### config.mk
export PLATFORM = asap7
export DESIGN_NAME = instr_sequencer
export DESIGN_NICKNAME = d
export VERILOG_FILES = /design/src/rtl/instr_sequencer.sv
export SDC_FILE = /design/constraint.sdc
export NUM_CORES = 1
export LEC_CHECK = 0
export BUFFER_PORTS_ARGS = -buffer_cell BUFx4_ASAP7_75t_R
export CAP_MARGIN = 10
export CORE_UTILIZATION = 30
export CORNER = BC
export DETAILED_ROUTE_END_ITERATION = 8
export MAX_ROUTING_LAYER = M5
export PLACE_DENSITY = 0.45
export SETUP_SLACK_MARGIN = 30.0
export SYNTH_ARGS = -nofsm -noshare
export SYNTH_HDL_FRONTEND = slang
export SYNTH_SLANG_ARGS = --single-unit
### constraint.sdc
# times in ps, capacitances in fF
create_clock -name clk -period 215 [get_ports clk]
set_input_delay 32.25 -clock clk [delete_from_list [all_inputs] [get_ports clk]]
set_output_delay 32.25 -clock clk [all_outputs]
set_load 1 [all_outputs]
### src/rtl/instr_sequencer.sv
// Command FIFO between the keyboard decoder and the calculator control FSM.
// Replays queued {opcode, operand} pairs as fixed-width new_instruction pulses.
module instr_sequencer #(
  parameter int DEPTH       = 4,
  parameter int DW          = 4,
  parameter int HOLD_CYCLES = 2,
  parameter int TIMEOUT     = 64
) (
  input  logic                     clk,
  input  logic                     rst_n,
  input  logic                     key_valid,
  input  logic [2:0]               key_op,
  input  logic [DW-1:0]            key_data,
  input  logic                     ready,
  input  logic                     clr_err,
  output logic                     new_instruction,
  output logic [2:0]               instruction,
  output logic [DW-1:0]            operand,
  output logic                     busy,
  output logic [$clog2(DEPTH):0]   fifo_count,
  output logic                     err_ovf,
  output logic                     err_op,
  output logic                     err_tmo
);

  localparam int AW = $clog2(DEPTH);
  localparam int EW = 3 + DW;
  localparam int HW = $clog2(HOLD_CYCLES + 1);
  localparam int TW = $clog2(TIMEOUT + 1);
  localparam logic [2:0] IDLE_CODE = 3'b101;

  localparam logic [1:0] S_IDLE     = 2'd0;
  localparam logic [1:0] S_ISSUE    = 2'd1;
  localparam logic [1:0] S_SETTLE   = 2'd2;
  localparam logic [1:0] S_WAIT_RDY = 2'd3;

  logic [EW-1:0]   mem_q [DEPTH];
  logic [1:0]      state_q, state_d;
  logic [AW-1:0]   wr_ptr_q, wr_ptr_d, rd_ptr_q, rd_ptr_d;
  logic [AW:0]     count_q, count_d;
  logic [HW-1:0]   hold_q, hold_d;
  logic            settle_q, settle_d;
  logic [TW-1:0]   tmo_q, tmo_d;
  logic            ni_q, ni_d;
  logic [2:0]      instr_q, instr_d;
  logic [DW-1:0]   oper_q, oper_d;
  logic            ovf_q, ovf_d, op_q, op_d, tmo_err_q, tmo_err_d;
  logic            legal, push_req, push_ok, pop, fifo_empty, fifo_full;
  logic            ovf_evt, tmo_evt;

  assign legal      = (key_op <= 3'd4);
  assign push_req   = key_valid & legal;
  assign fifo_empty = (count_q == '0);
  assign fifo_full  = (count_q == (AW+1)'(DEPTH));

  always_comb begin
    state_d  = state_q;
    rd_ptr_d = rd_ptr_q;
    wr_ptr_d = wr_ptr_q;
    hold_d   = hold_q;
    settle_d = settle_q;
    tmo_d    = tmo_q;
    ni_d     = ni_q;
    instr_d  = instr_q;
    oper_d   = oper_q;
    pop      = 1'b0;
    tmo_evt  = 1'b0;
    case (state_q)
      S_IDLE: pop = !fifo_empty && ready;
      S_ISSUE: begin
        if (hold_q == '0) begin
          ni_d     = 1'b0;
          instr_d  = IDLE_CODE;
          settle_d = 1'b0;
          state_d  = S_SETTLE;
        end else begin
          hold_d = hold_q - HW'(1);
        end
      end
      S_SETTLE: begin
        if (settle_q) begin
          tmo_d   = '0;
          state_d = S_WAIT_RDY;
        end else begin
          settle_d = 1'b1;
        end
      end
      S_WAIT_RDY: begin
        // ready here also serves as the idle pop decision, giving HOLD_CYCLES+3 spacing
        if (ready) begin
          state_d = S_IDLE;
          pop     = !fifo_empty;
        end else if (tmo_q == TW'(TIMEOUT - 1)) begin
          tmo_evt = 1'b1;
          state_d = S_IDLE;
        end else begin
          tmo_d = tmo_q + TW'(1);
        end
      end
      default: state_d = S_IDLE;
    endcase

    if (pop) begin
      state_d           = S_ISSUE;
      ni_d              = 1'b1;
      {instr_d, oper_d} = mem_q[rd_ptr_q];
      hold_d            = HW'(HOLD_CYCLES - 1);
      rd_ptr_d          = rd_ptr_q + AW'(1);
    end

    push_ok = push_req && (!fifo_full || pop);
    ovf_evt = push_req && fifo_full && !pop;
    if (push_ok) wr_ptr_d = wr_ptr_q + AW'(1);

    case ({push_ok, pop})
      2'b10:   count_d = count_q + (AW+1)'(1);
      2'b01:   count_d = count_q - (AW+1)'(1);
      default: count_d = count_q;
    endcase

    op_d      = key_valid && !legal;
    ovf_d     = ovf_evt || (ovf_q && !clr_err);
    tmo_err_d = tmo_evt || (tmo_err_q && !clr_err);
  end

  always_ff @(posedge clk) begin
    if (push_ok) mem_q[wr_ptr_q] <= {key_op, key_data};
  end

  always_ff @(posedge clk or negedge rst_n) begin
    if (!rst_n) begin
      state_q   <= S_IDLE;
      wr_ptr_q  <= '0;
      rd_ptr_q  <= '0;
      count_q   <= '0;
      hold_q    <= '0;
      settle_q  <= 1'b0;
      tmo_q     <= '0;
      ni_q      <= 1'b0;
      instr_q   <= IDLE_CODE;
      oper_q    <= '0;
      ovf_q     <= 1'b0;
      op_q      <= 1'b0;
      tmo_err_q <= 1'b0;
    end else begin
      state_q   <= state_d;
      wr_ptr_q  <= wr_ptr_d;
      rd_ptr_q  <= rd_ptr_d;
      count_q   <= count_d;
      hold_q    <= hold_d;
      settle_q  <= settle_d;
      tmo_q     <= tmo_d;
      ni_q      <= ni_d;
      instr_q   <= instr_d;
      oper_q    <= oper_d;
      ovf_q     <= ovf_d;
      op_q      <= op_d;
      tmo_err_q <= tmo_err_d;
    end
  end

  assign new_instruction = ni_q;
  assign instruction     = instr_q;
  assign operand         = oper_q;
  assign busy            = (state_q != S_IDLE) || !fifo_empty;
  assign fifo_count      = count_q;
  assign err_ovf         = ovf_q;
  assign err_op          = op_q;
  assign err_tmo         = tmo_err_q;

endmodule

After elaboration in Yosys (flattened, before gate mapping)
Memories as Yosys holds them, arrays and structs flattened.
Cells that the tools add are included.
Word-level totals
  bits in registers: 30
  RAM bits: 28
  bits of input ports: 12
  memories kept: 1
Cells by class
  add/sub/neg operators: 6
  order comparisons: 1
  equal/unequal tests: 15
  mux-type cells: 28
  bitwise logic cells: 1
  reduce and logical (&&, ||, !) cells: 31
Memory list
  mem_q: words 4, bits a word 7, read ports 1, clocked after Yosys merged registers in 0, write ports 1, line 37  | logic [EW-1:0] mem_q [DEPTH];
Operators by type and width (count)
  7-bit 2-to-1 mux: 3
  2-bit 2-to-1 mux: 8
  7-bit one-hot mux with 2 select lines: 1
  2-bit nonzero test: 6
  2-bit != test (second input constant): 5
  1-bit 2-to-1 mux: 9
  3-bit 2-to-1 mux: 3
  4-bit AND reduction: 2
  7-bit by 1-bit adder with 7-bit output (second input constant): 1
  7-bit by 6-bit equality test with 1-bit output (second input constant): 1
  1-bit logical AND: 7
  2-bit equality test (second input constant): 3
  3-bit != test (second input constant): 2
  2-bit one-hot mux with 3 select lines: 1
  3-bit one-hot mux with 2 select lines: 1
  2-bit AND reduction: 3
  1-bit logical NOT: 5
  2-bit by 1-bit adder with 2-bit output (second input constant): 2
  2-bit by 1-bit equality test with 1-bit output (second input constant): 2
  2-bit logical NOT: 2
  1-bit logical OR: 4
  4-bit != test (second input constant): 1
  1-bit one-hot mux with 2 select lines: 2
  4-bit nonzero test: 1
  other kinds (7): 7

Logic depth before layout (Yosys ltp)
Gate-level depths: netlist (run 1).
  word-level depth: 8
  depth in mapped cells: 6

Least setup slack after synthesis (run 1)
Ideal clock, no wire load.
  path kind: flip-flop to flip-flop
  start point: register state_q[0]
  end point: memory mem_q[2][0] (netlist name)
  setup time: 8.2 ps
  data arrival time: 194.4 ps
  slack: 12.4 ps
  cell stages (with the launch flop): 6
  clock period less this slack: 202.6 ps
  path through: DFFASRHQNx1 -> XNOR2x1 -> AOI211x1 -> BUFx6f -> OR4x1 -> OA21x2
Between the ends
  longest elaborated chain between the ends: 6
RTL lines
  from (decl): line 38  | logic [1:0] state_q, state_d;
  from (signal assigned): line 146  | state_q <= state_d;
  2-bit equality test or 2-bit logical NOT (tied branches): line 68  | case (state_q)
  1-bit one-hot mux with 2 select lines (*): line 68
  1-bit logical OR (*): line 111  | push_ok = push_req && (!fifo_full || pop);
  1-bit logical AND (*): line 111
  1-bit 2-to-1 mux (*): line 127  | if (push_ok) mem_q[wr_ptr_q] <= {key_op, key_data};
  1-bit 2-to-1 mux (implied by the code) (*): line 127
  to (decl): line 37
Mark *: on every way between the ends. The rest lies on a longest branch, timed or not.

Worst setup path in the final report (run 1)
  start point: register state_q[0]
  end point: output busy
Between the ends
  longest elaborated chain between the ends: 2
RTL lines
  2-bit nonzero test: line 165  | assign busy = (state_q != S_IDLE) || !fifo_empty;
  1-bit logical OR: line 165
  to (decl): line 19  | output logic busy,
No other way between the ends.

==> flow_metrics.tcl, run 1 <==
set metrics [dict create \
    outcome "finished, final reports clean" \
    dieArea_sq_um 199 \
    worst_setup_path_start_kind "register" \
    yosysWarningCount 1 \
    synthDistinctLibCells 31 \
    post-route-period-util 0.905 \
    io_pins 27 \
    drt_first_iter_violations 110 \
    seq_area_frac_synth 0.445 \
    share_comb_of_total_power 0.541 \
    drv.max_cap_violation_count 0 \
    grt_setup_unrepaired "yes" \
    peakVddDrop_v 0.00648 \
    post-route-cell-area_sq_um 56.6 \
    core_region_area_sq_um 143 \
    max_freq_mhz 5140 \
    port_buffers 26 \
    share_clk_of_total_power 0.142 \
    floorplan_die_height_um 14.1 \
    drt_drc_violations_left 0 \
    width_of_the_die_um 14.1 \
    min_period_ps 195 \
    placed_area_sq_um 49.7 \
    clock_tree_from_tritoncts "done" \
    grt-ovfl-total 0 \
    worst_hold_path_type "in -> async" \
    synthToLayoutAreaGrowth_pct 29.1 \
    synth_flop_cell "DFFASRHQNx1_ASAP7_75t_R" \
    syn_area_per_cell_sq_um 0.133 \
    worst-endpoint-arrival_ps 162 \
    netlist.top_cell.by_area "DFFASRHQNx1_ASAP7_75t_R" \
    synth_seq_cells 58 \
    final.hold.worst_slack_ps 3.82 \
    detail_route.wl_per_cell_um 1.85 \
    setup_violations 0 \
    routed-via-count 3274 \
    clock_path_buffers 2 \
    mostFrequentLayoutCell "INVx1_ASAP7_75t_R" \
    total_leakage_power_nw 31.4 \
    clk_transition_reported_paths_ps 15 \
    drt-pass1-iter-count 4 \
    maximum_number_of_pins_on_one_net_before_global_route_repair 36 \
    cellInternalPower_w 0.00165 \
    timing.clock.skew_ps 2.50 \
    synth.area.top_cells "DFFASRHQNx1_ASAP7_75t_R, DFFHQNx1_ASAP7_75t_R, OA21x2_ASAP7_75t_R, OR4x1_ASAP7_75t_R, INVx1_ASAP7_75t_R" \
    clock_latency_ps 46 \
    ant_nets_after_route 0 \
    drive_gt1_frac 0.397 \
    row_count 44 \
    mostFrequentLayoutCells "INVx1_ASAP7_75t_R, OA21x2_ASAP7_75t_R, BUFx3_ASAP7_75t_R" \
    async_reset_ff_frac 0.517 \
    report.final.slew_viol_count 0 \
    setup_total_negative_slack_ps 0 \
    slew-limit-headroom 0.747 \
    power_density_nw_per_um2 44600 \
    root_buffer "BUFx4_ASAP7_75t_R" \
    timing.critical_path.to_type "primary output" \
    groute.usage.overall 0.0788 \
    largest_fanout_on_the_critical_path 3 \
    tritoncts.num_buffers 9 \
    first_global_vias 2884 \
    grt_first_pass_wirelength_mm 1.48 \
    place_congestion 0.547 \
    cts.sinks 58 \
    nFillCells 722 \
    start_util 0.307 \
    synthCells 330 \
    place_hpwl_um 640 \
    final_net_count 440 \
    worst-endpoint-required_ps 183 \
    mappedNetlistArea_sq_um 43.9 \
    finalHoldViolCount 0 \
    cts.htree.levels 3 \
    n_diodes 0 \
    p_seq_frac 0.317 \
    power.net_switching_w 0.000878 \
    max_slew.worst_pin.slew_ps 80.9 \
    avgViaCountPerCell 6.28 \
    finalWirelength_um 962 \
    fraction_of_post_synthesis_cell_area_in_the_top_cell_type_by_area 0.259 \
    sw_ratio 0.347 \
    timing_worst_setup_path_type "reg -> out" \
]
[cells by family (layout without fill, tap and decap cells)]
logic type,count (synthesis),after routing,share of synthesized area
other,1,30,0.000997
buffers and inverters,81,155,0.100
XOR/XNOR,6,6,0.0223
AO/OA/AOI/OAI,85,85,0.209
flip-flops,58,58,0.445
AND/OR/NAND/NOR,99,99,0.222
[flip-flops by register name, summed over array words and instances, names as in the netlist]
register and flops:
err_op 1, err_ovf 1, err_tmo 1, fifo_count 3, hold_q 2, instruction 3, mem_q 28, new_instruction 1
operand 4, rd_ptr_q 2, settle_q 1, state_q 2, tmo_q 7, wr_ptr_q 2
[cell type report]
| cell class | count | area, sq um | share of cell area |
|---|---|---|---|
| multi-input cells | 190 | 20.6 | 0.364 |
| flip-flops and latches | 58 | 19.5 | 0.345 |
| repair buffers | 79 | 8.06 | 0.142 |
| inverters | 60 | 2.64 | 0.0466 |
| well taps | 88 | 2.57 | 0.0453 |
| clock buffers | 13 | 1.68 | 0.0296 |
| tie cells | 30 | 1.31 | 0.0232 |
| clock inverters | 3 | 0.219 | 0.00386 |
[critical path: stages, from the launching register on]
cell                     delay, ps
DFFASRHQNx1_ASAP7_75t_R         44
BUFx3_ASAP7_75t_R               18
BUFx3_ASAP7_75t_R               14
AND3x1_ASAP7_75t_R              19
INVx1_ASAP7_75t_R                8
BUFx4f_ASAP7_75t_R              13
[what timing repair did]
| item | 4_1_cts | 5_1_grt |
|---|---|---|
| gates resized for setup | 12 | 9 |
| pin swaps | 6 | 7 |
| endpoints found under the hold margin | 29 | 0 |
| hold buffers | 3 | 0 |
| cloned | 0 | 2 |
| setup buffers | 20 | 17 |
| setup endpoints to repair | 48 | 51 |
[synth_stat cells, drive strengths merged (2+ instances only)]
cell	count
AO221	4
AND4	4
OR5	3
NOR2	7
INV	60
AND2	4
AO32	3
OAI21	5
DFFHQN	28
DFFASRHQN	30
AO21	12
AND3	8
OAI22	2
NAND3	2
XNOR2	5
AOI21	3
NOR3	4
BUF	21
OA21	43
OR3	12
NAND2	19
OA211	12
OR2	3
OR4	32
[routing by layer]
layer,vias up,wire length (um),track usage
M1,1295,-,-
M2,1828,453,0.154
M7,-,0,-
M3,121,434,0.104
M6,0,0,-
M5,0,28,0.0230
M4,30,46,0.0170
[metrics by stage]
step           std cells  utilization  total power, W  setup slack, ps
3_3_place_gp         463        0.348         0.00194             11.2
5_1_grt              521        0.396         0.00262             13.1
6_report             521        0.396         0.00253             20.5
2_1_floorplan        359            -         0.00178             15.8
4_1_cts              502        0.380         0.00243             20.0
3_5_place_dp         463        0.348         0.00194             9.14
[worst paths after layout]
check,start,to,slack (ps),depth (start not counted)
min in group clk,key_valid,err_ovf$_DFF_PN0_,10,2
max in group asynchronous,rst_n,instruction[0]$_DFFE_PN1P_,173,2
min reg2reg,new_instruction$_DFFE_PN0P_,new_instruction$_DFFE_PN0P_,38,1
max,state_q[0]$_DFFE_PN0P_,busy,20,5
min,rst_n,rd_ptr_q[1]$_DFFE_PN0P_,4,2
max reg2reg,state_q[0]$_DFFE_PN0P_,mem_q[0][4]$_DFFE_PP_,22,7
[power groups by stage]
stage | registers (W) | clock network [W] | logic [W]
floorplan | 0.000804 | 0 | 0.000976
global placement | 0.000851 | 0 | 0.00109
detailed placement | 0.000849 | 0 | 0.00109
CTS | 0.000817 | 0.000366 | 0.00125
global route | 0.000810 | 0.000380 | 0.00143
finish | 0.000800 | 0.000359 | 0.00137
No activity file was read; power rests on OpenSTA's default activity.
==> run 2, diff against run 1 <==
==> constraint.sdc (replaced) <==
# times in ps, capacitances in fF
create_clock -name clk -period 215 [get_ports clk]
set_input_delay 64.5 -clock clk [delete_from_list [all_inputs] [get_ports clk]]
set_output_delay 64.5 -clock clk [all_outputs]
set_load 1 [all_outputs]
==> run 2 against run 1 <==
  * The run now ends with setup timing unresolved
  * Utilization shrank 0.12 points
  * Register-to-register slack got worse by 4 ps
  * Power is essentially flat
  * Critical path type unchanged
  * Largest power group unchanged
==> flow_metrics.tcl, run 2 (synthesis results as in run 1) <==
set metrics [dict create \
    outcome "finished with violations" \
    failed_checks "setup timing" \
    io_pins 27 \
    row_count 44 \
    crit_top_cell "AND3x1_ASAP7_75t_R" \
    peakVddDrop_v 0.00713 \
    crit_buf_inv 2 \
    final_net_count 433 \
    maximum_number_of_pins_on_one_net_before_global_route_repair 31 \
    start_util 0.307 \
    number_of_flip_flops_in_the_largest_register 28 \
    synthToLayoutAreaGrowth_pct 28.7 \
    cp_cell_sequence "AND3x1 > AND3x1 > INVx1 > BUFx4f" \
    detail_route.wl_per_cell_um 1.82 \
    setup_slack_of_the_critical_path_after_layout_ps -6.39 \
    drv.max_cap_violation_count 0 \
    power.net_switching_w 0.000879 \
    share_clk_of_total_power 0.148 \
    cts.htree.levels 3 \
    critical_path.reg2reg.startpoint "state_q[1]$_DFFE_PN0P_" \
    mostFrequentLayoutCell "INVx1_ASAP7_75t_R" \
    timing_worst_setup_path_type "reg -> out" \
    tritoncts.num_buffers 9 \
    grt_setup_unrepaired "yes" \
    dieArea_sq_um 199 \
    n_diodes 0 \
    worst_setup_path_startpoint "fifo_count[0]$_DFFE_PN0P_" \
    drive_gt1_frac 0.397 \
    largest_fanout_on_the_critical_path 3 \
    total_leakage_power_nw 31.7 \
    timing.critical_path.to_type "primary output" \
    report.final.slew_viol_count 0 \
    mostFrequentLayoutCells "INVx1_ASAP7_75t_R, OA21x2_ASAP7_75t_R, BUFx3_ASAP7_75t_R" \
    place_hpwl_um 644 \
    setup_total_negative_slack_ps -6.39 \
    clock_tree_from_tritoncts "done" \
    registers.top_by_ff_count "mem_q" \
    worst-endpoint-required_ps 151 \
    clk_transition_reported_paths_ps 15 \
    worst_setup_path_start_kind "register" \
    worst_hold_path_type "in -> reg" \
    grt-ovfl-total 0 \
    drt-pass1-iter-count 3 \
    port_buffers 26 \
    grt_first_pass_wirelength_mm 1.50 \
    avgViaCountPerCell 6.16 \
    core_region_area_sq_um 143 \
    width_of_the_die_um 14.1 \
    first_global_vias 2950 \
    worst_path_max_delay_cell "DFFASRHQNx1_ASAP7_75t_R" \
    nFillCells 764 \
    finalHoldViolCount 0 \
    place_congestion 0.558 \
    slew-limit-headroom 0.766 \
    share_comb_of_total_power 0.532 \
    clock_latency_ps 46 \
    post-route-period-util 1.03 \
    routed-via-count 3168 \
    root_buffer "BUFx4_ASAP7_75t_R" \
    min_period_ps 221 \
    hold_path_startpoint "clr_err" \
    sw_ratio 0.348 \
    critPathTopFamily "flip-flops" \
    ant_nets_after_route 0 \
    worst-endpoint-arrival_ps 157 \
    finalWirelength_um 938 \
    timing.clock.skew_ps 3.08 \
    groute.usage.overall 0.0800 \
    p_seq_frac 0.320 \
    max_freq_mhz 4520 \
    setup_violations 1 \
    cts.hold.buffers_added 0 \
    cellInternalPower_w 0.00165 \
    critical-path-max-stage-delay_ps 49 \
    power_density_nw_per_um2 44800 \
    drt_first_iter_violations 43 \
    floorplan_die_height_um 14.1 \
    dp_worst_setup_slack_ps 1.67 \
    clock_path_buffers 2 \
    max_slew.worst_pin.slew_ps 74.8 \
    cts.sinks 58 \
    drt_drc_violations_left 0 \
]
-- run 2: changes by cell type in the layout (fill, tap and decap cells not counted), moves of 2 or more --
cell	change
INVx1_ASAP7_75t_R	-4
BUFx4_ASAP7_75t_R	-8
BUFx6f_ASAP7_75t_R	+7
BUFx3_ASAP7_75t_R	-3
INVx2_ASAP7_75t_R	+2
BUFx2_ASAP7_75t_R	-3
-- run 2: final timing paths --
| path | to | slack [ps] | cells after the start |
|---|---|---|---|
| setup / recovery | busy | -6 | 4 |
| hold / removal | err_tmo$_DFF_PN0_ | 27 | 2 |
| setup reg to reg | wr_ptr_q[1]$_DFFE_PN0P_ | 18 | 6 |
| hold reg to reg | settle_q$_DFFE_PN0P_ | 41 | 1 |
| max in group asynchronous | instruction[0]$_DFFE_PN1P_ | 157 | 1 |
| min in group asynchronous | new_instruction$_DFFE_PN0P_ | 28 | 1 |
-- run 2: final cells by class --
class	instances	area, sq um	area share
Multi-Input combinational cell	190	20.7	0.367
Tap cell	88	2.57	0.0455
Sequential cell	58	19.5	0.346
Tie cell	30	1.31	0.0232
Clock inverter	3	0.219	0.00387
Timing Repair Buffer	72	7.64	0.135
Clock buffer	13	1.74	0.0307
Inverter	60	2.74	0.0486
-- run 2: repair_timing --
action,4_1_cts,5_1_grt
setup buffers,18,6
gates resized for setup,23,22
cloned,2,2
endpoints found under the setup margin,53,53
pin swaps,7,16
-- run 2: power groups by stage --
stage	registers (W)	logic [W]	clock network (W)
2_1_floorplan	0.000804	0.000982	0
3_3_place_gp	0.000837	0.00114	0
3_5_place_dp	0.000836	0.00114	0
4_1_cts	0.000811	0.00128	0.000380
5_1_grt	0.000820	0.00141	0.000393
6_report	0.000809	0.00135	0.000374
-- run 2: metal layers --
layer / wire [um] / global-route usage
M2: 423 / 0.146
M6: 0 / -
M4: 38 / 0.0166
M7: 0 / -
M5: 27 / 0.0230
M3: 448 / 0.115
-- run 2: metrics by stage --
stage / utilization / instances / area, sq um / power [W] / hold WS, ps
6_report: 0.395 / 514 / 56.5 / 0.00253 / 26.9
5_1_grt: 0.395 / 514 / 56.5 / 0.00263 / 23.8
4_1_cts: 0.386 / 506 / 55.2 / 0.00247 / 25.0
3_5_place_dp: 0.352 / 470 / 50.4 / 0.00198 / 38.8
3_3_place_gp: 0.352 / 470 / 50.4 / 0.00198 / 38.5
2_1_floorplan: - / 359 / 45.5 / 0.00179 / 36.9
==> run 3, diff against run 2 <==
--- a/config.mk
+++ b/config.mk
@@ -11,7 +11,6 @@
 export CORNER = BC
 export DETAILED_ROUTE_END_ITERATION = 8
 export MAX_ROUTING_LAYER = M5
-export PLACE_DENSITY = 0.45
 export SETUP_SLACK_MARGIN = 30.0
 export SYNTH_ARGS = -nofsm -noshare
 export SYNTH_HDL_FRONTEND = slang
==> run 3 against run 2 <==
  * The run still ends with setup timing unresolved
  * Sequential share of layout area is 0.90 points lower
  * Clock-buffer cell count unchanged
  * Flip-flop and latch count unchanged
  * Maximum frequency rose by 0.65%
  * Global-route usage fell by 0.39 points
  * Sequential power down 1%
  * Critical endpoint unchanged
==> flow_metrics.tcl, run 3 (synthesis results as in run 1) <==
set metrics [dict create \
    post-route-period-util 1.02 \
    report.final.slew_viol_count 0 \
    row_count 44 \
    cts.sinks 58 \
    largest_fanout_on_the_critical_path 2 \
    floorplan_die_height_um 14.1 \
    groute.usage.overall 0.0761 \
    io_pins 27 \
    cts.htree.levels 3 \
    peakVddDrop_v 0.00868 \
    place_congestion 0.565 \
    max_slew.worst_pin.slew_ps 66.5 \
    root_buffer "BUFx4_ASAP7_75t_R" \
    drt-pass1-iter-count 3 \
    port_buffers 26 \
    finalHoldViolCount 0 \
    post-place-cells 470 \
    drt_first_iter_violations 94 \
    core_region_area_sq_um 143 \
    max_freq_mhz 4550 \
    drv.max_cap_violation_count 0 \
    timing.critical_path.to_type "primary output" \
    drt_drc_violations_left 0 \
    outcome "finished with violations" \
    synthToLayoutAreaGrowth_pct 32.1 \
    final_net_count 440 \
    mostFrequentLayoutCell "INVx1_ASAP7_75t_R" \
    first_global_vias 3090 \
    clock_tree_from_tritoncts "done" \
    timing_worst_setup_path_type "reg -> out" \
    drive_gt1_frac 0.402 \
    place_hpwl_um 616 \
    start_util 0.307 \
    setup_slack_of_the_critical_path_after_layout_ps -4.96 \
    width_of_the_die_um 14.1 \
    dp_worst_setup_slack_ps 10.6 \
    maximum_number_of_pins_on_one_net_before_global_route_repair 39 \
    finalWirelength_um 930 \
    grt-ovfl-total 0 \
    detail_route.wl_per_cell_um 1.79 \
    tritoncts.num_buffers 9 \
    registers.top_by_ff_count "mem_q" \
    worst_setup_path_start_kind "register" \
    total_leakage_power_nw 33.2 \
    final-instance-count-excl-fill 521 \
    failed_checks "setup timing" \
    grt_setup_unrepaired "yes" \
    n_diodes 0 \
    setup_violations 1 \
    worst-endpoint-arrival_ps 155 \
    clk_transition_reported_paths_ps 17 \
    ant_nets_after_route 0 \
    worst-endpoint-required_ps 151 \
    dieArea_sq_um 199 \
    min_period_ps 220 \
    routed-via-count 3361 \
    slew-limit-headroom 0.792 \
    number_of_flip_flops_in_the_largest_register 28 \
    grt_first_pass_wirelength_mm 1.48 \
    avgViaCountPerCell 6.45 \
    power_density_nw_per_um2 45800 \
    worst_hold_path_type "in -> reg" \
    clock_latency_ps 46 \
    timing.clock.skew_ps 3.14 \
    mostFrequentLayoutCells "INVx1_ASAP7_75t_R, OA21x2_ASAP7_75t_R, BUFx3_ASAP7_75t_R" \
    clock_path_buffers 2 \
]
==> run 3: worst paths after layout <==
| kind | from | to | cells past startpoint | slack (ps) |
|---|---|---|---|---|
| max | fifo_count[2]$_DFFE_PN0P_ | busy | 4 | -5 |
| min | clr_err | err_tmo$_DFF_PN0_ | 2 | 27 |
| max reg2reg | state_q[1]$_DFFE_PN0P_ | mem_q[0][5]$_DFFE_PP_ | 8 | 15 |
| min reg2reg | err_tmo$_DFF_PN0_ | err_tmo$_DFF_PN0_ | 1 | 39 |
| max in group asynchronous | rst_n | instruction[2]$_DFFE_PN1P_ | 1 | 154 |
| min in group asynchronous | rst_n | new_instruction$_DFFE_PN0P_ | 1 | 29 |
==> run 3: what timing repair did <==
item,4_1_cts,5_1_grt
hold buffers,0,0
resized for setup,36,16
pin swaps,18,14
setup endpoints to repair,49,54
gates cloned,4,0
setup buffers,25,6
==> run 3: power breakdown <==
| part | switching, W | internal (W) |
|---|---|---|
| sequential | 0.000108 | 0.000691 |
| combinational | 0.000632 | 0.000810 |
| clock | 0.000165 | 0.000247 |
| total | 0.000905 | 0.00175 |
==> run 3: area by class of cell <==
cell class	instances	area [sq um]
clock buffer	13	1.98
clock inverter	3	0.219
fill	661	85.1
inverter	60	2.73
multi-input combinational	190	20.8
sequential	58	19.5
tap	88	2.57
tie	30	1.31
timing repair buffer	79	8.84
==> run 3: metal layers <==
layer	vias up	GRT usage	wire (um)
M2	1859	0.134	380
M3	179	0.117	461
M7	-	-	0
M5	0	0.0133	18
M1	1295	-	-
M6	0	-	0
M4	28	0.0206	69
==> run 3: worst max-delay path: stages (launching register included) <==
cell and delay (ps):
DFFASRHQNx1_ASAP7_75t_R 45, AND3x1_ASAP7_75t_R 22, AND3x1_ASAP7_75t_R 21, INVx1_ASAP7_75t_R 8, BUFx4f_ASAP7_75t_R 13
==> run 3: metrics by stage <==
step / power [W] / cell area (sq um) / hold slack [ps] / util / TNS (ps)
6_report: 0.00265 / 58.0 / 26.9 / 0.405 / -4.96
3_5_place_dp: 0.00198 / 50.4 / 38.6 / 0.353 / 0
5_1_grt: 0.00274 / 58.0 / 25.5 / 0.405 / -10.2
3_3_place_gp: 0.00197 / 50.4 / 38.4 / 0.353 / 0
2_1_floorplan: 0.00179 / 45.5 / 36.9 / - / 0
4_1_cts: 0.00259 / 56.7 / 26.4 / 0.396 / -6.03
